[config.mk]
export PLATFORM = ihp-sg13g2
export DESIGN_NAME = round_control_flat
export DESIGN_NICKNAME = d
export VERILOG_FILES = /design/src/rtl/game_pkg.sv /design/src/rtl/round_control_if.sv /design/src/rtl/edge_detect.sv /design/src/rtl/round_control.sv /design/src/flat_wrapper.sv
export SDC_FILE = /design/constraint.sdc
export NUM_CORES = 1
export LEC_CHECK = 0
export ABC_CLOCK_PERIOD_IN_PS = 1410
export BUFFER_PORTS_ARGS = -buffer_cell sg13g2_buf_2
export CAP_MARGIN = 25
export CORE_MARGIN = 35
export CORE_UTILIZATION = 30
export DETAILED_ROUTE_END_ITERATION = 10
export GPL_TIMING_DRIVEN = 0
export MAX_ROUTING_LAYER = Metal4
export PLACE_DENSITY = 0.43
export SLEW_MARGIN = 5
export SYNTH_ARGS = -nofsm -noshare
export SYNTH_HDL_FRONTEND = slang
export SYNTH_HIERARCHICAL = 1
export SYNTH_SLANG_ARGS = --single-unit
[constraint.sdc]
create_clock -name clk -period 1.41 [get_ports clk]
set_clock_uncertainty 0.15 [all_clocks]
set_input_delay 0.282 -clock clk [delete_from_list [all_inputs] [get_ports clk]]
set_output_delay 0.282 -clock clk [all_outputs]
set_load 0.03 [all_outputs]
[src/rtl/game_pkg.sv]
// Shared round-control definitions: FSM states, advantage/winner codes,
// default frame counts and the frame-count clamp used by the round timers.
package game_pkg;

  typedef enum logic [2:0] {
    ST_PLAY    = 3'd0,
    ST_DYING   = 3'd1,
    ST_RESPAWN = 3'd2,
    ST_KNOCK   = 3'd3,
    ST_SHIFT   = 3'd4,
    ST_OVER    = 3'd5
  } state_t;

  localparam logic [1:0] ADV_NONE  = 2'b00;
  localparam logic [1:0] ADV_LEFT  = 2'b01;
  localparam logic [1:0] ADV_RIGHT = 2'b10;

  localparam logic [1:0] WIN_NONE  = 2'b00;
  localparam logic [1:0] WIN_LEFT  = 2'b01;
  localparam logic [1:0] WIN_RIGHT = 2'b10;

  localparam int DEF_DEATH_FRAMES = 60;
  localparam int DEF_KNOCK_FRAMES = 8;
  localparam int DEF_SHIFT_FRAMES = 30;
  localparam int DEF_WIN_BOARD    = 3;

  // Bit positions of the event inputs in the edge-detector vector
  localparam int EV_DEAD_L    = 0;
  localparam int EV_DEAD_R    = 1;
  localparam int EV_COLLISION = 2;
  localparam int EV_POS_RESET = 3;

  // A zero frame count still holds the state for one tick; counts saturate at 8 bits
  function automatic logic [7:0] frames_to_count(input int frames);
    if (frames <= 0)
      return 8'd1;
    else if (frames > 255)
      return 8'd255;
    else
      return frames[7:0];
  endfunction

endpackage

[src/rtl/round_control_if.sv]
// Event and status bundle between the hit-detection/player logic (master)
// and the round controller (slave).
interface round_control_if;
  import game_pkg::*;

  logic              tick;
  logic              dead_L;
  logic              dead_R;
  logic              collision;
  logic              pos_reset;
  logic signed [2:0] board_controller;

  logic              freeze;
  logic              knockback;
  logic              respawn_L;
  logic              respawn_R;
  logic              screen_shift;
  logic [1:0]        advantage;
  logic              game_over;
  logic [1:0]        winner;

  modport master (
    output tick, dead_L, dead_R, collision, pos_reset, board_controller,
    input  freeze, knockback, respawn_L, respawn_R, screen_shift,
           advantage, game_over, winner
  );

  modport slave (
    input  tick, dead_L, dead_R, collision, pos_reset, board_controller,
    output freeze, knockback, respawn_L, respawn_R, screen_shift,
           advantage, game_over, winner
  );
endinterface

[src/rtl/edge_detect.sv]
// Registered rising-edge detector: samples the levels every cycle and flags
// a rise only from registered copies, so the pulse is glitch-free.
module edge_detect #(
  parameter int WIDTH = 1
) (
  input  logic             clk,
  input  logic             reset_n,
  input  logic [WIDTH-1:0] i_level,
  output logic [WIDTH-1:0] o_rise
);
  logic [WIDTH-1:0] r_sample;
  logic [WIDTH-1:0] r_prev;

  always_ff @(posedge clk or negedge reset_n) begin
    if (!reset_n) begin
      r_sample <= '0;
      r_prev   <= '0;
    end else begin
      r_sample <= i_level;
      r_prev   <= r_sample;
    end
  end

  assign o_rise = r_sample & ~r_prev;
endmodule

[src/rtl/round_control.sv]
// Round sequencing for the duel: kills, respawns, sword-clash knockback,
// board shifts and match end, all timed in video-frame ticks.
module round_control
  import game_pkg::*;
#(
  parameter int DEATH_FRAMES = DEF_DEATH_FRAMES,
  parameter int KNOCK_FRAMES = DEF_KNOCK_FRAMES,
  parameter int SHIFT_FRAMES = DEF_SHIFT_FRAMES,
  parameter int WIN_BOARD    = DEF_WIN_BOARD
) (
  input logic            clk,
  input logic            reset_n,
  round_control_if.slave bus
);
  localparam logic [7:0]        LP_DEATH   = frames_to_count(DEATH_FRAMES);
  localparam logic [7:0]        LP_KNOCK   = frames_to_count(KNOCK_FRAMES);
  localparam logic [7:0]        LP_SHIFT   = frames_to_count(SHIFT_FRAMES);
  localparam logic signed [2:0] LP_WIN_POS = 3'(WIN_BOARD);
  localparam logic signed [2:0] LP_WIN_NEG = 3'(-WIN_BOARD);

  logic [3:0] w_rise;
  logic       w_win_l;
  logic       w_win_r;
  logic       w_dead_any;

  state_t     r_state;
  logic [7:0] r_cnt;
  logic       r_mark_l;
  logic       r_mark_r;
  logic       r_freeze;
  logic       r_knock;
  logic       r_resp_l;
  logic       r_resp_r;
  logic       r_shift;
  logic [1:0] r_adv;
  logic       r_over;
  logic [1:0] r_winner;

  edge_detect #(.WIDTH(4)) u_edge (
    .clk     (clk),
    .reset_n (reset_n),
    .i_level ({bus.pos_reset, bus.collision, bus.dead_R, bus.dead_L}),
    .o_rise  (w_rise)
  );

  assign w_win_l    = (bus.board_controller == LP_WIN_POS);
  assign w_win_r    = (bus.board_controller == LP_WIN_NEG);
  assign w_dead_any = w_rise[EV_DEAD_L] | w_rise[EV_DEAD_R];

  // Timers are loaded on state entry and only look at tick from the next cycle on
  always_ff @(posedge clk or negedge reset_n) begin
    if (!reset_n) begin
      r_state  <= ST_PLAY;
      r_cnt    <= '0;
      r_mark_l <= 1'b0;
      r_mark_r <= 1'b0;
      r_freeze <= 1'b0;
      r_knock  <= 1'b0;
      r_resp_l <= 1'b0;
      r_resp_r <= 1'b0;
      r_shift  <= 1'b0;
      r_adv    <= ADV_NONE;
      r_over   <= 1'b0;
      r_winner <= WIN_NONE;
    end else begin
      r_resp_l <= 1'b0;
      r_resp_r <= 1'b0;
      r_shift  <= 1'b0;
      case (r_state)
        ST_PLAY: begin
          if (w_win_l || w_win_r) begin
            r_state  <= ST_OVER;
            r_freeze <= 1'b1;
            r_over   <= 1'b1;
            r_winner <= w_win_l ? WIN_LEFT : WIN_RIGHT;
          end else if (w_rise[EV_POS_RESET]) begin
            r_state  <= ST_SHIFT;
            r_cnt    <= LP_SHIFT;
            r_freeze <= 1'b1;
            r_shift  <= 1'b1;
          end else if (w_dead_any) begin
            r_state  <= ST_DYING;
            r_cnt    <= LP_DEATH;
            r_freeze <= 1'b1;
            r_mark_l <= w_rise[EV_DEAD_L];
            r_mark_r <= w_rise[EV_DEAD_R];
            // The survivor gains the right to advance; a double kill gives nobody the edge
            case ({w_rise[EV_DEAD_L], w_rise[EV_DEAD_R]})
              2'b10:   r_adv <= ADV_RIGHT;
              2'b01:   r_adv <= ADV_LEFT;
              default: r_adv <= ADV_NONE;
            endcase
          end else if (w_rise[EV_COLLISION]) begin
            r_state <= ST_KNOCK;
            r_cnt   <= LP_KNOCK;
            r_knock <= 1'b1;
          end
        end

        ST_DYING: begin
          if (bus.tick) begin
            if (r_cnt == 8'd1) begin
              r_state  <= ST_RESPAWN;
              r_cnt    <= '0;
              r_freeze <= 1'b0;
              r_resp_l <= r_mark_l;
              r_resp_r <= r_mark_r;
            end else begin
              r_cnt <= r_cnt - 8'd1;
            end
          end
        end

        ST_RESPAWN: begin
          r_mark_l <= 1'b0;
          r_mark_r <= 1'b0;
          r_state  <= ST_PLAY;
        end

        ST_KNOCK: begin
          if (bus.tick) begin
            if (r_cnt == 8'd1) begin
              r_state <= ST_PLAY;
              r_cnt   <= '0;
              r_knock <= 1'b0;
            end else begin
              r_cnt <= r_cnt - 8'd1;
            end
          end
        end

        ST_SHIFT: begin
          if (w_win_l || w_win_r) begin
            r_state  <= ST_OVER;
            r_cnt    <= '0;
            r_over   <= 1'b1;
            r_winner <= w_win_l ? WIN_LEFT : WIN_RIGHT;
          end else if (bus.tick) begin
            if (r_cnt == 8'd1) begin
              r_state  <= ST_RESPAWN;
              r_cnt    <= '0;
              r_freeze <= 1'b0;
              r_mark_l <= 1'b1;
              r_mark_r <= 1'b1;
              r_resp_l <= 1'b1;
              r_resp_r <= 1'b1;
            end else begin
              r_cnt <= r_cnt - 8'd1;
            end
          end
        end

        ST_OVER: begin
          r_state <= ST_OVER;
        end

        default: begin
          r_state <= ST_PLAY;
        end
      endcase
    end
  end

  assign bus.freeze       = r_freeze;
  assign bus.knockback    = r_knock;
  assign bus.respawn_L    = r_resp_l;
  assign bus.respawn_R    = r_resp_r;
  assign bus.screen_shift = r_shift;
  assign bus.advantage    = r_adv;
  assign bus.game_over    = r_over;
  assign bus.winner       = r_winner;
endmodule
[src/flat_wrapper.sv]
// flat-port wrapper written by rule: the top's interface ports become plain ports
module round_control_flat import game_pkg::*;
#(
  parameter int DEATH_FRAMES = DEF_DEATH_FRAMES,
  parameter int KNOCK_FRAMES = DEF_KNOCK_FRAMES,
  parameter int SHIFT_FRAMES = DEF_SHIFT_FRAMES,
  parameter int WIN_BOARD    = DEF_WIN_BOARD
)
  (clk, reset_n, bus_tick, bus_dead_L, bus_dead_R, bus_collision, bus_pos_reset, bus_board_controller, bus_freeze, bus_knockback, bus_respawn_L, bus_respawn_R, bus_screen_shift, bus_advantage, bus_game_over, bus_winner);
  round_control_if bus_i ();
  input logic clk;
  input logic reset_n;
  input wire logic [$bits(bus_i.tick)-1:0] bus_tick;
  input wire logic [$bits(bus_i.dead_L)-1:0] bus_dead_L;
  input wire logic [$bits(bus_i.dead_R)-1:0] bus_dead_R;
  input wire logic [$bits(bus_i.collision)-1:0] bus_collision;
  input wire logic [$bits(bus_i.pos_reset)-1:0] bus_pos_reset;
  input wire logic [$bits(bus_i.board_controller)-1:0] bus_board_controller;
  output wire logic [$bits(bus_i.freeze)-1:0] bus_freeze;
  output wire logic [$bits(bus_i.knockback)-1:0] bus_knockback;
  output wire logic [$bits(bus_i.respawn_L)-1:0] bus_respawn_L;
  output wire logic [$bits(bus_i.respawn_R)-1:0] bus_respawn_R;
  output wire logic [$bits(bus_i.screen_shift)-1:0] bus_screen_shift;
  output wire logic [$bits(bus_i.advantage)-1:0] bus_advantage;
  output wire logic [$bits(bus_i.game_over)-1:0] bus_game_over;
  output wire logic [$bits(bus_i.winner)-1:0] bus_winner;
  assign bus_i.tick = bus_tick;
  assign bus_i.dead_L = bus_dead_L;
  assign bus_i.dead_R = bus_dead_R;
  assign bus_i.collision = bus_collision;
  assign bus_i.pos_reset = bus_pos_reset;
  assign bus_i.board_controller = bus_board_controller;
  assign bus_freeze = bus_i.freeze;
  assign bus_knockback = bus_i.knockback;
  assign bus_respawn_L = bus_i.respawn_L;
  assign bus_respawn_R = bus_i.respawn_R;
  assign bus_screen_shift = bus_i.screen_shift;
  assign bus_advantage = bus_i.advantage;
  assign bus_game_over = bus_i.game_over;
  assign bus_winner = bus_i.winner;
  round_control #(.DEATH_FRAMES(DEATH_FRAMES), .KNOCK_FRAMES(KNOCK_FRAMES), .SHIFT_FRAMES(SHIFT_FRAMES), .WIN_BOARD(WIN_BOARD)) u_core (.clk(clk), .reset_n(reset_n), .bus(bus_i));
endmodule
==> flow_metrics.tcl, run 1 <==
set metrics [dict create \
    r2r_setup_slack_ns 0.06 \
    holdPathEnd "u_core/u_edge/r_prev[3]" \
    tritoncts "done" \
    cts-root-buf "buf_4" \
    wl_per_cell_um 26.78 \
    layout_setup_ws_ns 0.05675 \
    diodes 0 \
    p_clk_share_pct 17.0 \
    syn_nets 174 \
    nWellTaps 0 \
    grt_max_degree 9 \
    crit_type "flop to flop" \
    drt-initial-drc-count 64 \
    clock_latency_ns 0.23 \
    critPathRequiredTime_ns 1.38 \
    htreeDepth 3 \
    status "complete, no violations" \
    row_count 24 \
    layout_common_cells "dfrbpq_1, buf_2, nor2_1" \
    postSynthAreaPerCell_sq_um 17.13 \
    swShare_pct 25.64 \
    slew_violations 0 \
    hold_start "u_core/u_edge/r_sample[3]" \
    max_freq_mhz 739.0 \
    seq_area_frac_synth_pct 54.07 \
    r2r_cells 8 \
    place_ws_ns -0.2545 \
    slew_headroom_pct 87.21 \
    path_clk_slew_ns 0.04 \
    numCtsBuffers 9 \
    timing.hold.ws_ns 0.05491 \
    placed_area_sq_um 3046 \
    grt_pass1_vias 1428 \
    die_w_um 166.8 \
    hp-class "flop to flop" \
    ys_ff_latch 31 \
    final_common_cell "dfrbpq_1" \
    track_usage_pct 3.882 \
    die_area_sq_um 27810 \
    initial_utilization_pct 32.09 \
    combPwrFrac_pct 25.8 \
    max_cap_violations 0 \
    tightestPinTransition_ns 0.3207 \
    power_density_nw_per_um2 793.4 \
    viasPerCell 6.216 \
    crit_path_start_kind "flop" \
    internal_power_mw 1.957 \
    arrival_ns 1.32 \
    r2r-end "u_core/r_cnt[6]" \
    synth_cell_types 30 \
    syn_area_sq_um 2809 \
    dpl.hpwl_um 4255 \
    yosys_warnings 5 \
    rsz0062_at_grt "yes" \
    p_leak_nw 351.0 \
    period_share_pct 95.98 \
    grt_antenna_before_repair 0 \
    drv_fanout 0 \
    drc_errors 0 \
    grt_pass1_wl_um 8553 \
    design.core.area_sq_um 8753 \
    ant_nets 0 \
    layout-drive-gt1-share_pct 23.56 \
    port_buffers 19 \
    power_switching_mw 0.6746 \
    grt_overflow 0 \
    hold_viol 0 \
    ir_drop_mv 15.26 \
    final_core_util_pct 37.89 \
    setup_viol 0 \
    cp-end-kind "flop" \
    cp_max_fo 8 \
    syn_to_final_growth_pct 18.09 \
    wirelength_um 5570 \
    synth_cells 164 \
    clock_sinks 31 \
    ioPinCount 20 \
    place_congestion 0.5964 \
    period_needed_ns 1.353 \
    seq_power_share_pct 57.2 \
    vias 1293 \
    final.setup.tns_ns 0 \
    clockBufferDepth 2 \
    synth_top_flop_cell "dfrbpq_1" \
    fp.dieH_um 166.8 \
    min_path_cells 0 \
    stdcell_area_sq_um 3317 \
    r2r_start "u_core/r_state[2]" \
    firstDrtPassIters 4 \
    fin_nets 219 \
]
[layout make-up]
type                       count  area (sq um)
inverter                      11         61.69
multi-input combinational    118          1192
timing repair buffer          34         350.2
clock buffer                   9         130.6
clock inverter                 1         5.443
buffer                         4         58.06
sequential                    31          1519
fill                         588          5436
[worst max path at each step]
stage / start / endpoint / cells past startpoint
after floorplan: bus_board_controller[1] / u_core/r_cnt[7] / 6
after global placement: bus_board_controller[2] / u_core/r_cnt[6] / 6
after detailed placement: bus_board_controller[1] / u_core/r_cnt[1] / 8
after CTS: u_core/r_state[0] / u_core/r_cnt[6] / 8
after global routing: u_core/r_state[1] / u_core/r_cnt[4] / 7
final: u_core/r_state[2] / u_core/r_cnt[6] / 8
[cell families (layout without fill, tap and decap cells)]
group                  count (synthesis)  in the layout  share of synthesized area, %
buffers and inverters                 15             59                         4.199
AO/OA/AOI/OAI                         49             49                         18.41
flip-flops                            31             31                         54.07
multiplexers                           1              1                        0.6460
AND/OR/NAND/NOR                       66             66                         21.64
XOR/XNOR                               2              2                         1.034
[critical path: stages, from the launching register on]
cell and delay, ns:
dfrbpq_1 0.18, buf_4 0.10, buf_4 0.11, nor2_1 0.06, a221oi_1 0.21, buf_4 0.16
buf_8 0.08, o21ai_1 0.06, a21o_1 0.12
[power groups by stage]
stage / logic (mW) / registers, mW / clock network [mW]
floorplan: 0.389 / 1.54 / 0
global placement: 0.595 / 1.51 / 0
detailed placement: 0.615 / 1.51 / 0
CTS: 0.634 / 1.50 / 0.459
global route: 0.750 / 1.52 / 0.499
finish: 0.679 / 1.50 / 0.448
[metal layers]
layer,wire (um),vias up,global-route usage [%]
Metal1,-,687,-
Metal5,0,-,-
Metal3,2692,8,5.248
Metal2,2780,598,5.913
Metal4,97,0,0.1245
[metrics by stage]
step | std cells | power [mW]
CTS | 207 | 2.597
global placement | 183 | 2.108
detailed placement | 192 | 2.130
finish | 208 | 2.632
floorplan | 164 | 1.931
global route | 208 | 2.769
[sequential cells by signal (all words and copies together), names as in the netlist]
| register | cells |
|---|---|
| u_core/r_cnt | 8 |
| u_core/r_mark_l | 1 |
| u_core/r_mark_r | 1 |
| u_core/bus.respawn_L | 1 |
| u_core/bus.advantage | 2 |
| u_core/u_edge/r_prev | 4 |
| u_core/bus.knockback | 1 |
| u_core/bus.winner | 2 |
| u_core/bus.screen_shift | 1 |
| u_core/u_edge/r_sample | 4 |
| u_core/bus.respawn_R | 1 |
| u_core/r_state | 3 |
| u_core/bus.freeze | 1 |
| u_core/bus.game_over | 1 |
[synthesized netlist by cell type (2+ instances only)]
master     n  share of area (%)
dfrbpq_1  31                 54
or2_1      2               0.65
nor2_1    19                4.9
nor2b_1    2               0.65
inv_1     11                2.1
nor2b_2    4                1.8
nand2b_1   2               0.65
nand3_1    2               0.65
nor3_1     8                2.6
nand2_1   11                2.8
or4_1      2                1.0
buf_4      4                2.1
o21ai_1   14                4.5
or3_1      2               0.90
a21o_1    10                4.5
a22oi_1    5                1.9
a21oi_1   15                4.8
and2_1     5                1.6
a221oi_1   4                2.1
[what timing repair did]
item	CTS	global route
setup endpoints to repair	8	10
gates resized for setup	6	7
hold buffers	4	0
setup buffers	1	1
hold endpoints to repair	4	0
pin swaps	1	2
Note: power is estimated with default switching activity, not from simulation.
==> run 2, diff against run 1 <==
--- a/config.mk
+++ b/config.mk
@@ -13,7 +13,7 @@
 export DETAILED_ROUTE_END_ITERATION = 10
 export GPL_TIMING_DRIVEN = 0
 export MAX_ROUTING_LAYER = Metal4
-export PLACE_DENSITY = 0.43
+export PLACE_DENSITY = 0.5
 export SLEW_MARGIN = 5
 export SYNTH_ARGS = -nofsm -noshare
 export SYNTH_HDL_FRONTEND = slang
==> run 2 against run 1 <==
Compared with the run above:
- utilization rose by 0.21 points
- maximum frequency fell by 0.26%
- critical path type is now input port to flop
- clock power barely moved
- sequential share of layout area fell by 0.19 points
- total power fell by 0.59%
- sequential power barely moved
- final area rose by 0.55%
- non-clock buffer count rose by 4
- largest cell class unchanged
- largest power group unchanged
- critical endpoint is now u_core/r_cnt[0]
- critical path depth did not move
==> flow_metrics.tcl, run 2 (same netlist as run 1, synthesis figures left out) <==
set metrics [dict create \
    p_leak_nw 353.4 \
    row_count 24 \
    wl_metal3_um 2432 \
    totalPowerFinal_mw 2.616 \
    grt_overflow 0 \
    design.core.area_sq_um 8753 \
    tritoncts "done" \
    layout-drive-gt1-share_pct 24.06 \
    cp_top_family "compound AO/OA/AOI/OAI gates" \
    final_core_util_pct 38.10 \
    clockBufferDepth 2 \
    dpl.hpwl_um 4175 \
    final_common_cell "dfrbpq_1" \
    timing.hold.ws_ns 0.04550 \
    critPathCapture "u_core/r_cnt[0]" \
    diodes 0 \
    period_needed_ns 1.357 \
    critPathRequiredTime_ns 1.37 \
    nFillCells 565 \
    fin_nets 223 \
    r2r_start "u_core/r_state[2]" \
    place_congestion 0.5891 \
    path_buf_inv 3 \
    power_density_nw_per_um2 784.5 \
    slowest_stage "and2_2" \
    clock_sinks 31 \
    cpPeakStageDelay_ns 0.18 \
    grt_pass1_wl_um 8611 \
    cp-end-kind "flop" \
    wirelength_um 5522 \
    grt_pass1_vias 1398 \
    cts-root-buf "buf_4" \
    firstDrtPassIters 4 \
    vias 1318 \
    fin_cells 212 \
    max_cap_violations 0 \
    cp_max_fo 8 \
    htreeDepth 3 \
    timing.critical_path.from "bus_board_controller[2]" \
    setup_viol 0 \
    clock_latency_ns 0.23 \
    top_regs "u_core/r_cnt (8), u_core/u_edge/r_prev (4), u_core/u_edge/r_sample (4)" \
    drc_errors 0 \
    crit_path_start_kind "input port" \
    ioPinCount 20 \
    drt-initial-drc-count 100 \
    grt_antenna_before_repair 0 \
    track_usage_pct 3.844 \
    initial_utilization_pct 32.09 \
    viasPerCell 6.217 \
    ir_drop_mv 3.648 \
    arrival_ns 1.31 \
    path_clk_slew_ns 0.04 \
    period_share_pct 96.22 \
    place_inst 192 \
    crit_type "input port to flop" \
    ant_nets 0 \
    numCtsBuffers 9 \
    routed.top_layer "Metal4" \
    cp_common_cell "buf_4" \
    wl_per_cell_um 26.05 \
    die_w_um 166.8 \
    r2r_cells 8 \
    slew_headroom_pct 85.72 \
    status "complete, no violations" \
    hold_viol 0 \
    fp.dieH_um 166.8 \
    crit_path_cell_trace "buf_2, xor2_1, and2_2, a221oi_1, buf_4, buf_4, o21ai_1, a21o_1" \
    place_ws_ns -0.2159 \
    path_depth 8 \
    wl_metal4_um 163 \
    hp-class "flop to flop" \
    grt_max_degree 9 \
    max_freq_mhz 737.1 \
    r2r_setup_slack_ns 0.07 \
    drv_fanout 0 \
    tightestPinTransition_ns 0.3581 \
    die_area_sq_um 27810 \
    nWellTaps 0 \
    layout_setup_ws_ns 0.05327 \
    largest_register "u_core/r_cnt" \
    port_buffers 19 \
    slew_violations 0 \
    largest_reg_flops 8 \
    wl_metal2_um 2926 \
    layout_common_cells "dfrbpq_1, buf_2, nor2_1" \
    syn_to_final_growth_pct 18.73 \
    r2r-end "u_core/r_cnt[0]" \
]
## run 2: layout make-up
cell class | count | area [sq um] | area share (%)
plain buffers | 4 | 58.06 | 1.741
clock buffers | 9 | 130.6 | 3.917
clock inverters | 1 | 5.443 | 0.1632
inverters | 11 | 61.69 | 1.850
multi-input cells | 118 | 1194 | 35.80
flip-flops and latches | 31 | 1520 | 45.59
repair buffers | 38 | 364.7 | 10.94
## run 2: report_power, final
group	internal, mW	switching, mW
Clock	0.235	0.212
Sequential	1.42	0.0872
Combinational	0.291	0.372
Total	1.95	0.670
## run 2: routing by layer
| layer | global-route usage [%] | vias up |
|---|---|---|
| Metal4 | 0 | 0 |
| Metal2 | 6.847 | 597 |
| Metal3 | 4.508 | 21 |
| Metal5 | - | - |
| Metal1 | - | 700 |
## run 2: how the worst min path moves through the flow
stage,cells past startpoint,slack [ns],from,end
CTS,0,0.05,u_core/u_edge/r_sample[3],u_core/u_edge/r_prev[3]
finish,0,0.05,u_core/u_edge/r_sample[3],u_core/u_edge/r_prev[3]
detailed placement,0,0.05,u_core/u_edge/r_sample[3],u_core/u_edge/r_prev[3]
global route,0,0.05,u_core/u_edge/r_sample[3],u_core/u_edge/r_prev[3]
global placement,0,0.05,u_core/u_edge/r_sample[2],u_core/u_edge/r_prev[2]
floorplan,0,0.04,u_core/u_edge/r_sample[0],u_core/u_edge/r_prev[0]
## run 2: worst register-to-register path: stages (launching register included)
cell and delay (ns):
dfrbpq_1 0.19, buf_4 0.10, buf_2 0.12, nor2_1 0.07, a221oi_1 0.17, buf_4 0.14
buf_4 0.11, o21ai_1 0.05, a21o_1 0.13
## run 2: what timing repair did
| action | in CTS | in global routing |
|---|---|---|
| pin swaps | 1 | 4 |
| setup buffers | 1 | 5 |
| gates cloned | 0 | 0 |
| hold buffers | 4 | 0 |
| setup endpoints to repair | 8 | 14 |
| resized for setup | 5 | 8 |
| hold endpoints to repair | 4 | 0 |
## run 2: metrics by stage
step	setup TNS, ns	cell area [sq um]
after detailed placement	-1.440	3046
after CTS	0	3270
final	0	3335
after global placement	-0.3430	2981
after floorplan	0	2809
after global routing	-0.01773	3335
==> run 3, diff against run 2 <==
--- a/config.mk
+++ b/config.mk
@@ -8,12 +8,14 @@
 export ABC_CLOCK_PERIOD_IN_PS = 1410
 export BUFFER_PORTS_ARGS = -buffer_cell sg13g2_buf_2
 export CAP_MARGIN = 25
+export CELL_PAD_IN_SITES_DETAIL_PLACEMENT = 0
+export CELL_PAD_IN_SITES_GLOBAL_PLACEMENT = 1
 export CORE_MARGIN = 35
 export CORE_UTILIZATION = 30
 export DETAILED_ROUTE_END_ITERATION = 10
 export GPL_TIMING_DRIVEN = 0
 export MAX_ROUTING_LAYER = Metal4
-export PLACE_DENSITY = 0.5
+export PLACE_DENSITY = 0.59
 export SLEW_MARGIN = 5
 export SYNTH_ARGS = -nofsm -noshare
 export SYNTH_HDL_FRONTEND = slang
==> run 3 against run 2 <==
Compared with the run above:
- critical endpoint is now u_core/r_cnt[6]
- via count down 3.1%
- die area unchanged
- largest power group unchanged
- combinational power fell by 3%
- first-iteration DRC count is 9.0% lower
- total power is 0.95% lower
- sequential cell count unchanged
==> flow_metrics.tcl, run 3 (same netlist as run 1, synthesis figures left out) <==
set metrics [dict create \
    status "complete, no violations" \
    ioPinCount 20 \
    critPathRequiredTime_ns 1.38 \
    holdPathEnd "u_core/u_edge/r_prev[3]" \
    wl_per_cell_um 26.20 \
    cp-end-kind "flop" \
    max_freq_mhz 745.2 \
    largest_reg_flops 8 \
    grt_pass1_vias 1368 \
    cp_common_cell "buf_4" \
    slew_violations 0 \
    diodes 0 \
    final.setup.tns_ns 0 \
    slowest_stage "dfrbpq_1" \
    period_share_pct 95.17 \
    grt_antenna_before_repair 0 \
    slew_headroom_pct 88.20 \
    tritoncts "done" \
    multiInputGateArea_sq_um 1203 \
    grt_pass1_wl_um 8452 \
    wirelength_um 5476 \
    tightestPinTransition_ns 0.2958 \
    clockBufferDepth 2 \
    path_clk_slew_ns 0.04 \
    syn_to_final_growth_pct 18.02 \
    crit_path_start_kind "flop" \
    r2r-end "u_core/r_cnt[6]" \
    vias 1277 \
    p_leak_nw 354.1 \
    track_usage_pct 3.853 \
    final_core_util_pct 37.87 \
    period_needed_ns 1.342 \
    crit_type "flop to flop" \
    top_regs "u_core/r_cnt (8), u_core/u_edge/r_prev (4), u_core/u_edge/r_sample (4)" \
    hold_viol 0 \
    r2r_cells 8 \
    die_w_um 166.8 \
    final_common_cell "dfrbpq_1" \
    viasPerCell 6.110 \
    row_count 24 \
    crit_path_cell_trace "buf_4, buf_2, nor2_2, a221oi_1, buf_4, buf_4, o21ai_1, a21o_1" \
    max_cap_violations 0 \
    arrival_ns 1.31 \
    drc_errors 0 \
    path_buf_inv 4 \
    fin_nets 220 \
    grt_overflow 0 \
    design.core.area_sq_um 8753 \
    nFillCells 565 \
    ant_nets 0 \
    htreeDepth 3 \
    placed_area_sq_um 3039 \
    clock_latency_ns 0.23 \
    totalPowerFinal_mw 2.591 \
    hp-class "flop to flop" \
    place_congestion 0.5826 \
    grt_max_degree 9 \
    layout-drive-gt1-share_pct 24.40 \
    cp_top_family "buffers and inverters" \
    cpPeakStageDelay_ns 0.21 \
    r2r_start "u_core/r_state[0]" \
    power_density_nw_per_um2 781.7 \
    layout_common_cells "dfrbpq_1, buf_2, nor2_1" \
    drv_fanout 0 \
    port_buffers 19 \
    setup_viol 0 \
    min_path_cells 0 \
    fp.dieH_um 166.8 \
    timing.hold.ws_ns 0.05584 \
    hold_start "u_core/u_edge/r_sample[3]" \
    drt-initial-drc-count 91 \
    stdcell_area_sq_um 3315 \
    largest_register "u_core/r_cnt" \
    firstDrtPassIters 4 \
    dpl.hpwl_um 4220 \
    r2r_setup_slack_ns 0.07 \
    cts-root-buf "buf_4" \
    initial_utilization_pct 32.09 \
    rsz0062_at_grt "no" \
    regArea_sq_um 1519 \
    numCtsBuffers 9 \
    clock_sinks 31 \
    die_area_sq_um 27810 \
    cp_max_fo 8 \
    ir_drop_mv 2.715 \
    nWellTaps 0 \
]
==> run 3: area by class of cell <==
class	instances	area share (%)
sequential	31	45.81
multi-input combinational	118	36.29
timing repair buffer	35	10.18
clock buffer	9	3.941
inverter	11	1.861
buffer	4	1.752
clock inverter	1	0.1642
==> run 3: repair_timing <==
action                                 4_1_cts  5_1_grt
resized for setup                            4        8
endpoints found under the hold margin        4        0
setup buffers                                1        3
hold buffers                                 4        0
setup endpoints to repair                    8       10
pin swaps                                    1        1
cloned                                       0        0
==> run 3: report_power, final <==
group	total, mW	switching (mW)	internal (mW)
sequential	1.50	0.0829	1.42
combinational	0.646	0.364	0.282
clock	0.444	0.209	0.235
==> run 3: layer usage <==
metal	vias up	routed length [um]	GRT usage [%]
Metal1	689	-	-
Metal2	568	3052	7.252
Metal3	20	2318	4.213
Metal4	0	105	0
Metal5	-	0	-
==> run 3: worst max path at each step <==
stage / startpoint / endpoint / slack [ns] / cells past startpoint
after floorplan: bus_board_controller[1] / u_core/r_cnt[7] / 0.16 / 6
after global placement: bus_board_controller[2] / u_core/r_cnt[6] / -0.08 / 6
after detailed placement: bus_board_controller[1] / u_core/r_cnt[1] / -0.20 / 8
after CTS: u_core/r_state[1] / u_core/r_cnt[1] / 0.02 / 9
after global routing: u_core/r_state[0] / u_core/r_cnt[6] / 0.02 / 8
final: u_core/r_state[0] / u_core/r_cnt[6] / 0.07 / 8
==> run 3: through the flow <==
| stage | setup WS, ns | cells |
|---|---|---|
| floorplan | 0.1628 | 164 |
| global placement | -0.08293 | 183 |
| detailed placement | -0.2014 | 191 |
| CTS | 0.01510 | 206 |
| global route | 0.01589 | 209 |
| finish | 0.06812 | 209 |
